## src/rtl/multi_tick_generator.sv

```systemverilog
// Multi-channel programmable tick generator: per-channel divisor, one-cycle tick
// enables and a 50% square wave, in periodic or one-shot mode, on one clock.
module multi_tick_generator #(
    parameter int unsigned      NUM_CH      = 4,
    parameter int unsigned      WIDTH       = 24,
    parameter logic [WIDTH-1:0] DEFAULT_DIV = 24'd4194304,
    localparam int unsigned     CH_W        = (NUM_CH > 1) ? $clog2(NUM_CH) : 1
) (
    input  logic              clk,
    input  logic              reset_n,
    input  logic [NUM_CH-1:0] en,
    input  logic              load,
    input  logic [CH_W-1:0]   load_ch,
    input  logic [WIDTH-1:0]  load_div,
    input  logic              load_oneshot,
    input  logic              sync_clr,
    output logic [NUM_CH-1:0] tick,
    output logic [NUM_CH-1:0] sq,
    output logic [NUM_CH-1:0] done
);

    logic [WIDTH-1:0]  div_q   [NUM_CH];
    logic [WIDTH-1:0]  div_d   [NUM_CH];
    logic [WIDTH-1:0]  cnt_q   [NUM_CH];
    logic [WIDTH-1:0]  cnt_d   [NUM_CH];
    logic [NUM_CH-1:0] oneshot_q;
    logic [NUM_CH-1:0] oneshot_d;
    logic [NUM_CH-1:0] tick_d;
    logic [NUM_CH-1:0] sq_d;
    logic [NUM_CH-1:0] done_d;
    logic [NUM_CH-1:0] load_sel;
    logic [NUM_CH-1:0] active;
    logic [NUM_CH-1:0] terminal;

    // Decode the write strobe; out-of-range addresses match no channel.
    always_comb begin
        load_sel = '0;
        active   = '0;
        terminal = '0;
        for (int i = 0; i < NUM_CH; i++) begin
            load_sel[i] = load && (int'(load_ch) == i);
            active[i]   = en[i] && (div_q[i] != '0) && !done[i];
            terminal[i] = (cnt_q[i] == div_q[i] - WIDTH'(1));
        end
    end

    // Next-state: sync_clr beats load, load beats counting.
    always_comb begin
        tick_d    = '0;
        sq_d      = sq;
        done_d    = done;
        oneshot_d = oneshot_q;
        for (int i = 0; i < NUM_CH; i++) begin
            div_d[i] = div_q[i];
            cnt_d[i] = cnt_q[i];
        end
        for (int i = 0; i < NUM_CH; i++) begin
            if (load_sel[i]) begin
                div_d[i]     = load_div;
                oneshot_d[i] = load_oneshot;
            end
            if (sync_clr || load_sel[i]) begin
                cnt_d[i]  = '0;
                sq_d[i]   = 1'b0;
                done_d[i] = 1'b0;
            end else if (active[i]) begin
                if (terminal[i]) begin
                    cnt_d[i]  = '0;
                    tick_d[i] = 1'b1;
                    sq_d[i]   = ~sq[i];
                    if (oneshot_q[i]) begin
                        done_d[i] = 1'b1;
                    end
                end else begin
                    cnt_d[i] = cnt_q[i] + WIDTH'(1);
                end
            end
        end
    end

    always_ff @(posedge clk or negedge reset_n) begin
        if (!reset_n) begin
            for (int i = 0; i < NUM_CH; i++) begin
                div_q[i] <= DEFAULT_DIV;
                cnt_q[i] <= '0;
            end
            oneshot_q <= '0;
            tick      <= '0;
            sq        <= '0;
            done      <= '0;
        end else begin
            for (int i = 0; i < NUM_CH; i++) begin
                div_q[i] <= div_d[i];
                cnt_q[i] <= cnt_d[i];
            end
            oneshot_q <= oneshot_d;
            tick      <= tick_d;
            sq        <= sq_d;
            done      <= done_d;
        end
    end

endmodule

```

## config.mk

```make
export PLATFORM = ihp-sg13g2
export DESIGN_NAME = multi_tick_generator
export DESIGN_NICKNAME = d
export VERILOG_FILES = /design/src/rtl/multi_tick_generator.sv
export SDC_FILE = /design/constraint.sdc
export NUM_CORES = 1
export LEC_CHECK = 0
export BUFFER_PORTS_ARGS = -buffer_cell sg13g2_buf_4
export CAP_MARGIN = 15
export CORE_MARGIN = 35
export CORE_UTILIZATION = 56
export CTS_CLUSTER_DIAMETER = 120
export DETAILED_ROUTE_END_ITERATION = 7
export GPL_TIMING_DRIVEN = 0
export HOLD_SLACK_MARGIN = 0.1
export PLACE_DENSITY = 0.89
export SLEW_MARGIN = 0
export SYNTH_ARGS = -nofsm -noshare
export SYNTH_HDL_FRONTEND = slang
export SYNTH_SLANG_ARGS = --single-unit
export TNS_END_PERCENT = 1
```

## constraint.sdc

```tcl
create_clock -name clk -period 2 [get_ports clk]
set_input_delay 0.6 -clock clk [delete_from_list [all_inputs] [get_ports clk]]
set_output_delay 0.6 -clock clk [all_outputs]
set_load 0.1 [all_outputs]
```

# Word level (Yosys, flattened, before mapping)
# Index checks and enable logic that the tools add are counted.
# op_classes
addsub,8
eq_ne,7
mux,52
bitwise_logic,4
reduce_logical,45
# op_table
operator,count
$mux 24,12
$add 24x1->24 const B,4
$eq 24x24->1,4
$reduce_bool 24->1,4
$sub 24x1->24 const B,4
$mux 1,40
$reduce_bool 2->1,12
$logic_and 1x1->1,12
$reduce_and 3->1,4
$reduce_and 2->1,4
$eq 2x2->1 const B,2
$logic_not 1->1,4
$logic_or 1x1->1,4
$not 1->1,4
$eq 2x1->1 const B,1
$logic_not 2->1,1
# word_totals
reg_bits,208
inputBits,35
output_inout_bits,12
word_cells,137

# Longest topological paths before layout
# Gate-level depths: netlist of run 1.
# logic_depth
word_depth,5
ltp_mapped,13
ltp_nobuf,8

# Least setup slack after synthesis of run 1
# Ideal clock, no wire load.
# synth_path
kind,input to register
start,input port load_ch[0]
end,register cnt_q[45] (netlist bit)
setup_ps,123
arrival_time_ps,1910
t_required_ps,1877
path_slack_ps,-33
path_stages,12
path_buffers,4
cell_sequence,inv_1 -> and3_1 -> buf_1 -> or2_1 -> buf_1 -> a22oi_1 -> buf_1 -> nor4_2 -> nand4_1 -> buf_2 -> or3_1 -> a21oi_1
# synth_between
elab_chain_len,4
elab_cells_between_ends,5
cone_classes,eq/ne: 1; mux: 1; reduce/logical: 3
# synth_lines
element,line_no,rtl
start: declaration,13,"input logic [CH_W-1:0] load_ch,"
$eq 2x2->1 *,41,load_sel[i] = load && (int'(load_ch) == i);
$logic_and 1x1->1 *,41,
$logic_or 1x1->1 *,62,if (sync_clr || load_sel[i]) begin
$mux 24 / $reduce_bool 2->1 (equally long branches),n/a,
end signal: indexed assignment,94,cnt_q[i] <= cnt_d[i];
end: declaration,24,logic [WIDTH-1:0] cnt_q [NUM_CH];
# Mark *: on every way between the ends. The rest lies on a longest branch, timed or not.
# A chain may end at the register's enable or synchronous reset.

# Worst setup path after layout of run 1
# layout_path
start,register div_q[0] (netlist bit)
end,register cnt_q[22] (netlist bit)
# layout_between
elab_chain_len,5
elab_cells_between_ends,9
cone_classes,add/sub: 1; eq/ne: 1; mux: 3; reduce/logical: 4
# layout_lines
element,line_no,rtl
start: declaration,22,logic [WIDTH-1:0] div_q [NUM_CH];
start signal: indexed assignment,93,div_q[i] <= div_d[i];
$sub 24x1->24,43,terminal[i] = (cnt_q[i] == div_q[i] - WIDTH'(1));
$eq 24x24->1,43,
$mux 24,67,if (terminal[i]) begin
$mux 24,66,end else if (active[i]) begin
$mux 24,62,
# Several ways; a longest one is shown, not always the timed one. The select of a mux whose other input is x is not followed.

==> results of run 1 <==
[power groups by stage]
| stage | sequential, uW | clock [uW] | combinational (uW) |
|---|---|---|---|
| global route | 6450 | 3550 | 1570 |
| floorplan | 6330 | 0 | 988 |
| detailed placement | 6420 | 0 | 1330 |
| global placement | 6410 | 0 | 1220 |
| CTS | 6400 | 3400 | 1390 |
| finish | 6410 | 3420 | 1460 |
[state kept, by name (all words and copies together), names as in the netlist]
| signal | flops |
|---|---|
| done | 4 |
| cnt_q | 96 |
| div_q | 96 |
| tick | 4 |
| sq | 4 |
| oneshot_q | 4 |
[layer usage]
layer	GRT usage	routed length (microns)	up-vias
Metal3	0.1128	18530	632
Metal1	-	-	5429
Metal5	0	20	-
Metal2	0.2251	26010	5335
Metal4	0.009028	4400	4
[Yosys cell counts, drive strengths merged]
library cell and instances:
a21o 9, a21oi 62, a221oi 9, a22oi 19, and2 14, and3 6
and4 10, buf 115, dfrbpq 208, inv 57, mux2 111, nand2 88
nand2b 30, nand3 66, nand3b 15, nand4 57, nor2 138, nor2b 60
nor3 64, nor4 33, o21ai 60, or2 12, or3 20, or4 13
xnor2 82, xor2 61
[per-stage QoR]
step | std cells | setup slack, ns | cell area (sq um) | utilization
after floorplan | 1419 | -0.01247 | 23140 | -
after global placement | 1464 | -0.4071 | 23790 | 0.5849
after detailed placement | 1537 | -0.5126 | 24320 | 0.5979
after CTS | 1588 | -0.1074 | 26220 | 0.6446
after global routing | 1607 | -0.1741 | 26640 | 0.6548
final | 1607 | -0.05583 | 26640 | 0.6548
[cell type report]
type                       instances  share of cell area
multi-input combinational       1039              0.4394
sequential                       208              0.3832
timing repair buffer             156             0.06880
clock buffer                      33             0.05211
buffer                           114             0.04489
inverter                          57             0.01165
[worst max-delay path: stages, from the launching register on]
cell      delay [ns]
dfrbpq_2        0.20
nor4_2          0.20
buf_2           0.13
nand3b_1        0.09
or3_1           0.16
a221oi_1        0.18
and4_1          0.19
nand4_1         0.13
buf_2           0.12
buf_8           0.07
o21ai_1         0.09
buf_4           0.13
buf_16          0.07
buf_16          0.06
buf_16          0.07
nor2_1          0.03
[cell families after synthesis]
logic type | after synthesis | share of synthesized area
and+or+nand+nor | 626 | 0.2537
DFF | 208 | 0.4405
buffers and inverters | 172 | 0.06165
AOI/OAI and AO/OA | 159 | 0.06734
xor gates and xnor gates | 143 | 0.08973
muxes | 111 | 0.08706
[layout by cell type, fill, tap and decap left out, drive strengths merged]
master	count
nand2b	30
o21ai	60
nand3b	15
or3	20
xor2	61
nand3	66
nand2	88
mux2	111
nor3	64
and3	6
a221oi	9
or2	12
a21oi	62
a21o	9
and2	14
nor4	33
nor2b	60
or4	13
a22oi	19
nand4	57
dfrbpq	208
buf	303
and4	10
nor2	138
xnor2	82
inv	57
[what timing repair did]
| item | in CTS | in global routing |
|---|---|---|
| gates resized for setup | 58 | 38 |
| hold endpoints to repair | 0 | 0 |
| endpoints found under the setup margin | 91 | 90 |
| setup buffers | 19 | 19 |
| pin swaps | 22 | 45 |
[worst max-delay path by stage]
| stage | end | slack [ns] | from | cells past startpoint |
|---|---|---|---|---|
| 2_1_floorplan | cnt_q[20]$_DFFE_PN0P_ | -0.01 | load_ch[0] | 10 |
| 3_3_place_gp | cnt_q[23]$_DFFE_PN0P_ | -0.41 | load_ch[0] | 11 |
| 3_5_place_dp | cnt_q[85]$_DFFE_PN0P_ | -0.51 | div_q[73]$_DFFE_PN0P_ | 15 |
| 4_1_cts | cnt_q[85]$_DFFE_PN0P_ | -0.11 | div_q[73]$_DFFE_PN0P_ | 13 |
| 5_1_grt | cnt_q[21]$_DFFE_PN0P_ | -0.17 | div_q[0]$_DFFE_PN0P_ | 16 |
| 6_report | cnt_q[22]$_DFFE_PN0P_ | -0.06 | div_q[0]$_DFFE_PN0P_ | 15 |
==> flow_summary.ini, run 1 <==
[detailed_routing]
first_pass_iters = 6
ant_nets = 0
wl_per_cell_microns = 30.46
vias_per_cell = 7.094
finalWirelength_microns = 48950
dr_total_vias = 11400
drtIter0Drc = 837
drc = 0

[global_route]
grt_pass1_vias = 10610
overflow = 0
grtUsageTotal = 0.08354
antenna_found_initial = 0
grt_max_degree = 9
grt_pass1_wl_microns = 74220

[synth]
ys_ff_latch = 208
syn_nets = 1454
synth_area_leaders = dfrbpq_1 44%, mux2_1 8.7%, xnor2_1 5.1%, xor2_1 3.8%, nor2_1 3.7%
yosysSeqAreaShare = 0.4405
synth_top_area_frac = 0.4405
ys_warn_count = 1
syn_inst = 1419
ys_types = 33
synth_top_cell_by_area = dfrbpq_1
synth_area_per_cell_sq_um = 16.30
netlist_area_sq_um = 23130

[critical_path]
start_kind = flip-flop
reg2regPathDepth = 15
arrival_ns = 2.24
worstPathRequired_ns = 2.18
r2r-end = cnt_q[22]$_DFFE_PN0P_
rr_startpoint = div_q[0]$_DFFE_PN0P_
crit_fanout = 8
worstSetupPathType = flip-flop to flip-flop
r2r_slack_ns = -0.06
end_kind = flip-flop

[worst_hold_path]
hp-start = done[1]$_DFFE_PN0P_
hold_depth = 2
hp-class = flip-flop to flip-flop
holdPathEnd = done[1]$_DFFE_PN0P_

[timing]
hold_ws_ns = 0.2997
fmax_mhz = 486.4
period_share = 1.028
tns_ns = -1.038
slew_headroom = 0.8557
setup_ws_ns = -0.05583
finalHoldViolations = 0
period_needed_ns = 2.056
worst_pin_slew_ns = 0.3619
setup_violations = 46
drv_slew = 0
final.setup_skew_ns = 0.01194
rsz0062_at_grt = true
drv_fanout = 0

[die]
coreArea_sq_um = 40680
tap_cells = 0
die_w_microns = 273.3
ioPinCount = 47
die_y_microns = 273.3
initial_utilization = 0.5687
dieArea_sq_um = 74670
row_count = 53

[power_and_ir_drop]
p_int_uw = 9042
leakagePower_uw = 1.091
seqPwrFrac = 0.568
power_frac_comb = 0.129
power_density_nw_per_um2 = 423.7
peakVddDrop_mv = 7.678
clock_power_share = 0.303
p_sw_frac = 0.1987
power.total_uw = 11290
p_switching_uw = 2243

[clock_tree]
root_buffer = buf_8
clk_path_buf_depth = 3
path_clk_slew_ns = 0.03
cts_tree = built
htree_num_levels = 2
cts.sinks = 208
cts_buffers = 31
cts-hold-fix-buffers = 0
clock_latency_ns = 0.31

[placement]
gp_congestion = 0.4807
dp_hpwl_microns = 35880
port_buffers = 45

[final_layout]
nNetsFinal = 1642
fillers = 1762
n_antenna_cell = 0
multiInputGateArea_sq_um = 11700
syn_to_final_growth_pct = 15.14
drive_above_1_share = 0.1269
register_area_sq_um = 10210

[flow_run]
max-cap-violations = 0

[outcome]
violations = negative setup slack
status = complete, but fails checks
(Power assumes the default switching activity.)
==> run 2, diff against run 1 <==
--- a/config.mk
+++ b/config.mk
@@ -7,13 +7,15 @@
 export LEC_CHECK = 0
 export BUFFER_PORTS_ARGS = -buffer_cell sg13g2_buf_4
 export CAP_MARGIN = 15
+export CELL_PAD_IN_SITES_DETAIL_PLACEMENT = 1
+export CELL_PAD_IN_SITES_GLOBAL_PLACEMENT = 2
 export CORE_MARGIN = 35
-export CORE_UTILIZATION = 56
+export CORE_UTILIZATION = 39
 export CTS_CLUSTER_DIAMETER = 120
 export DETAILED_ROUTE_END_ITERATION = 7
 export GPL_TIMING_DRIVEN = 0
 export HOLD_SLACK_MARGIN = 0.1
-export PLACE_DENSITY = 0.89
+export PLACE_DENSITY = 0.9
 export SLEW_MARGIN = 0
 export SYNTH_ARGS = -nofsm -noshare
 export SYNTH_HDL_FRONTEND = slang
==> flow_summary.ini, run 2 (synthesis results as in run 1) <==
[clock_tree]
htree_num_levels = 2
cts_buffers = 31
cts-hold-fix-buffers = 0
cts_tree = built
clock_latency_ns = 0.32
path_clk_slew_ns = 0.03
root_buffer = buf_8
cts.sinks = 208
clk_path_buf_depth = 3

[detailed_routing]
wl_per_cell_microns = 33.94
finalWirelength_microns = 55010
drc = 0
drtIter0Drc = 614
ant_nets = 0
first_pass_iters = 6
dr_total_vias = 10920
vias_per_cell = 6.736

[final_layout]
fin_util = 0.4621
n_antenna_cell = 0
most-common-layout-cells = 190 x dfrbpq_1, 167 x buf_1, 111 x mux2_1
drive_above_1_share = 0.1413
final_common_cell = dfrbpq_1
syn_to_final_growth_pct = 15.77
fillers = 3885
largestRegisters = cnt_q: 96 flops, div_q: 96 flops
design_area_sq_um = 26780
nNetsFinal = 1656

[critical_path]
cp_num_buf_inv = 8
reg2regPathDepth = 16
arrival_ns = 2.34
end_kind = flip-flop
cpMostUsedCell = buf_16
start_kind = flip-flop
path_cells = nor4_2, buf_1, nand3_1, buf_4, nor3_2, xnor2_1, and4_1, nand4_1, buf_2, buf_8, o21ai_1, buf_4, buf_16, buf_16, buf_16, nor2_2
crit_fanout = 8
worstPathRequired_ns = 2.19
slowest_delay_ns = 0.23
rr_startpoint = div_q[0]$_DFFE_PN0P_
r2r-end = cnt_q[18]$_DFFE_PN0P_
slowest_stage = nor4_2
r2r_slack_ns = -0.15
crit_family = buffers and inverters
worstSetupPathType = flip-flop to flip-flop

[die]
die_y_microns = 313.6
die_w_microns = 313.6
tap_cells = 0
initial_utilization = 0.3992
ioPinCount = 47
coreArea_sq_um = 57950
row_count = 63
dieArea_sq_um = 98310

[flow_run]
max-cap-violations = 0

[timing]
hold_ws_ns = 0.3019
worst_pin_slew_ns = 0.3430
setup_ws_ns = -0.1475
final.setup_skew_ns = 0.01258
drv_slew = 0
rsz0062_at_grt = true
fmax_mhz = 465.7
setup_violations = 48
period_needed_ns = 2.147
finalHoldViolations = 0
slew_headroom = 0.8632
drv_fanout = 0
period_share = 1.074

[power_and_ir_drop]
peakVddDrop_mv = 16.03
power_density_nw_per_um2 = 425.7
power_frac_comb = 0.131
p_sw_frac = 0.2048
clock_power_share = 0.306
p_int_uw = 9065
seqPwrFrac = 0.563
leakagePower_uw = 1.955
p_switching_uw = 2334
power.total_uw = 11400

[worst_hold_path]
hp-start = done[1]$_DFFE_PN0P_
hp-class = flip-flop to flip-flop
holdPathEnd = done[1]$_DFFE_PN0P_
hold_depth = 2

[placement]
dp_hpwl_microns = 40530
gp_congestion = 0.4742
port_buffers = 45
pre_cts_ws_ns = -0.6854
placed_area_sq_um = 24310

[global_route]
overflow = 0
antenna_found_initial = 0
grt_max_degree = 9
grt_pass1_wl_microns = 83530
grt_pass1_vias = 11280
grtUsageTotal = 0.07136

[outcome]
status = complete, but fails checks
violations = negative setup slack
## run 2: worst max path at each step
stage	cells after the start	to	slack, ns	from
6_report	16	cnt_q[18]$_DFFE_PN0P_	-0.15	div_q[0]$_DFFE_PN0P_
5_1_grt	16	cnt_q[18]$_DFFE_PN0P_	-0.26	div_q[0]$_DFFE_PN0P_
4_1_cts	15	cnt_q[18]$_DFFE_PN0P_	-0.06	div_q[0]$_DFFE_PN0P_
3_5_place_dp	15	cnt_q[15]$_DFFE_PN0P_	-0.69	div_q[1]$_DFFE_PN0P_
3_3_place_gp	11	cnt_q[23]$_DFFE_PN0P_	-0.51	load_ch[0]
2_1_floorplan	10	cnt_q[20]$_DFFE_PN0P_	-0.01	load_ch[0]
## run 2: layout make-up
type	count	area, sq um	share of cell area
Buffer	114	1188	0.04437
Clock buffer	33	1388	0.05183
Inverter	57	312.1	0.01165
Multi-Input combinational cell	1039	11720	0.4378
Sequential cell	208	10220	0.3817
Timing Repair Buffer	170	1947	0.07269
## run 2: power groups by stage
stage	Combinational, uW	Clock [uW]	Sequential [uW]
after global routing	1630	3660	6450
final	1500	3490	6410
after global placement	1270	0	6430
after floorplan	988	0	6330
after detailed placement	1360	0	6430
after CTS	1460	3500	6400
## run 2: metal layers
metal | routed length (microns) | GRT usage | vias to the layer above
Metal2 | 30970 | 0.1867 | 5246
Metal5 | 34 | 0 | -
Metal1 | - | - | 5463
Metal4 | 1115 | 0.0003428 | 4
Metal3 | 22900 | 0.1063 | 206
## run 2: worst min-delay path, delay by kind of cell (launching register included)
kind	cells	cell delay (ns)
compound gates	1	0.04
flops	1	0.19
simple gates	1	0.04
## run 2: repair_timing
action | CTS | global route
setup endpoints to repair | 100 | 96
resized for setup | 86 | 32
pin swaps | 56 | 30
setup buffers | 46 | 9
## run 2: per-stage QoR
stage | TNS (ns) | std cells
after floorplan | -0.01247 | 1419
after global placement | -66.83 | 1464
after detailed placement | -48.92 | 1535
after CTS | -1.630 | 1613
after global routing | -11.88 | 1621
final | -3.401 | 1621
==> run 3, diff against run 2 <==
==> constraint.sdc (replaced) <==
create_clock -name clk -period 2 [get_ports clk]
set_input_delay 0.2 -clock clk [delete_from_list [all_inputs] [get_ports clk]]
set_output_delay 0.2 -clock clk [all_outputs]
set_load 0.1 [all_outputs]
==> flow_summary.ini, run 3 (synthesis results as in run 1) <==
[flow_run]
max-cap-violations = 0

[placement]
gp_congestion = 0.4780
place_inst = 1537
dp_hpwl_microns = 40750
port_buffers = 45
placed_area_sq_um = 24320

[timing]
fmax_mhz = 480.2
drv_slew = 0
worst_pin_slew_ns = 0.3894
setup_ws_ns = -0.08245
slew_headroom = 0.8447
setup_violations = 47
period_needed_ns = 2.082
final.setup_skew_ns = 0.007975
finalHoldViolations = 0
drv_fanout = 0
period_share = 1.041
rsz0062_at_grt = true

[detailed_routing]
first_pass_iters = 5
metal2_length_microns = 30090
metal4WireLength_microns = 1155
vias_per_cell = 6.586
wl_per_cell_microns = 33.45
drtIter0Drc = 621
dr_total_vias = 10790
wl_metal3_microns = 23570
drc = 0
finalWirelength_microns = 54820
top_layer_used = Metal4
ant_nets = 0

[final_layout]
design_area_sq_um = 27060
final_common_cell = dfrbpq_1
most-common-layout-cells = 193 x dfrbpq_1, 180 x buf_1, 111 x mux2_1
drive_above_1_share = 0.1361
final_cell_count_no_fill = 1639
nNetsFinal = 1674
fillers = 3898
syn_to_final_growth_pct = 16.96
n_antenna_cell = 0
largestRegisters = cnt_q: 96 flops, div_q: 96 flops

[outcome]
status = complete, but fails checks
violations = negative setup slack

[global_route]
grt_pass1_wl_microns = 82040
grtUsageTotal = 0.07053
grt_pass1_vias = 11170
overflow = 0
grt_max_degree = 9
antenna_found_initial = 0

[critical_path]
crit_fanout = 8
arrival_ns = 2.28
path_cells = buf_16, nor4_2, buf_2, and4_1, mux2_1, nor4_2, and4_1, nand4_1, o21ai_1, buf_4, buf_16, buf_8, nor2_2
worstSetupPathType = flip-flop to flip-flop
slowest_stage = dfrbpq_2
worstPathRequired_ns = 2.20
crit_family = simple AND/OR/NAND/NOR gates
cp_num_buf_inv = 5
slowest_delay_ns = 0.19
end_kind = flip-flop
start_kind = flip-flop

[die]
die_y_microns = 313.6
die_w_microns = 313.6
initial_utilization = 0.3992
ioPinCount = 47
dieArea_sq_um = 98310
tap_cells = 0
coreArea_sq_um = 57950
row_count = 63

[clock_tree]
clk_path_buf_depth = 3
cts.sinks = 208
path_clk_slew_ns = 0.03
htree_num_levels = 2
root_buffer = buf_8
cts_tree = built
cts_buffers = 31
clock_latency_ns = 0.31

[worst_hold_path]
hp-class = input pin to flip-flop

[power_and_ir_drop]
power.total_uw = 11380
power_density_nw_per_um2 = 420.5
peakVddDrop_mv = 8.800
leakagePower_uw = 1.941
-- run 3: cell count changes in the layout (fill, tap and decap cells not counted), moves of 4 or more --
cell,previous run,this run
nor3_1,54,50
buf_1,167,180
dlygate4sd3_1,0,14
nor3_2,10,14
buf_4,61,56
-- run 3: stage by stage --
stage               TNS, ns  hold WS [ns]  utilization  setup slack (ns)
floorplan                 0        0.2722            -            0.1406
global placement     -11.48        0.2855       0.4104           -0.2644
detailed placement   -36.53        0.2892       0.4196           -0.6323
CTS                  -1.893        0.1044       0.4600          -0.08662
global route         -8.259        0.1014       0.4669           -0.1782
finish               -1.955        0.1262       0.4669          -0.08245
-- run 3: area by class of cell --
class / instances / area [sq um] / area share
multi-input cells: 1039 / 11780 / 0.4356
clock buffers: 33 / 1388 / 0.05130
repair buffers: 188 / 2172 / 0.08027
inverters: 57 / 310.3 / 0.01147
flip-flops and latches: 208 / 10220 / 0.3776
plain buffers: 114 / 1185 / 0.04379
-- run 3: final timing paths --
path / slack [ns] / from / end / depth (start not counted)
worst min register to register: 0.30 / oneshot_q[1]$_DFFE_PN0P_ / done[1]$_DFFE_PN0P_ / 2
min in group asynchronous: 0.42 / reset_n / cnt_q[7]$_DFFE_PN0P_ / 3
worst max register to register: -0.08 / div_q[73]$_DFFE_PN0P_ / cnt_q[79]$_DFFE_PN0P_ / 13
max in group asynchronous: 0.91 / reset_n / cnt_q[22]$_DFFE_PN0P_ / 5
worst min-delay path: 0.13 / load_div[6] / div_q[78]$_DFFE_PN0P_ / 2
worst max-delay path: -0.08 / div_q[73]$_DFFE_PN0P_ / cnt_q[79]$_DFFE_PN0P_ / 13
-- run 3: where the power goes --
group | internal, uW | total, uW | switching, uW
registers | 6110 | 6410 | 297
logic | 754 | 1500 | 744
clock network | 2200 | 3470 | 1260
total | 9070 | 11400 | 2300
-- run 3: layer usage --
metal | up-vias | GRT usage
Metal1 | 5504 | -
Metal2 | 5123 | 0.1769
Metal3 | 167 | 0.1110
Metal4 | 0 | 0.0005999
Metal5 | - | 0
-- run 3: timing repair --
item | 4_1_cts | 5_1_grt
hold endpoints to repair | 21 | 4
hold buffers | 12 | 2
setup buffers | 39 | 18
resized for setup | 66 | 47
setup endpoints to repair | 100 | 98
pin swaps | 33 | 39
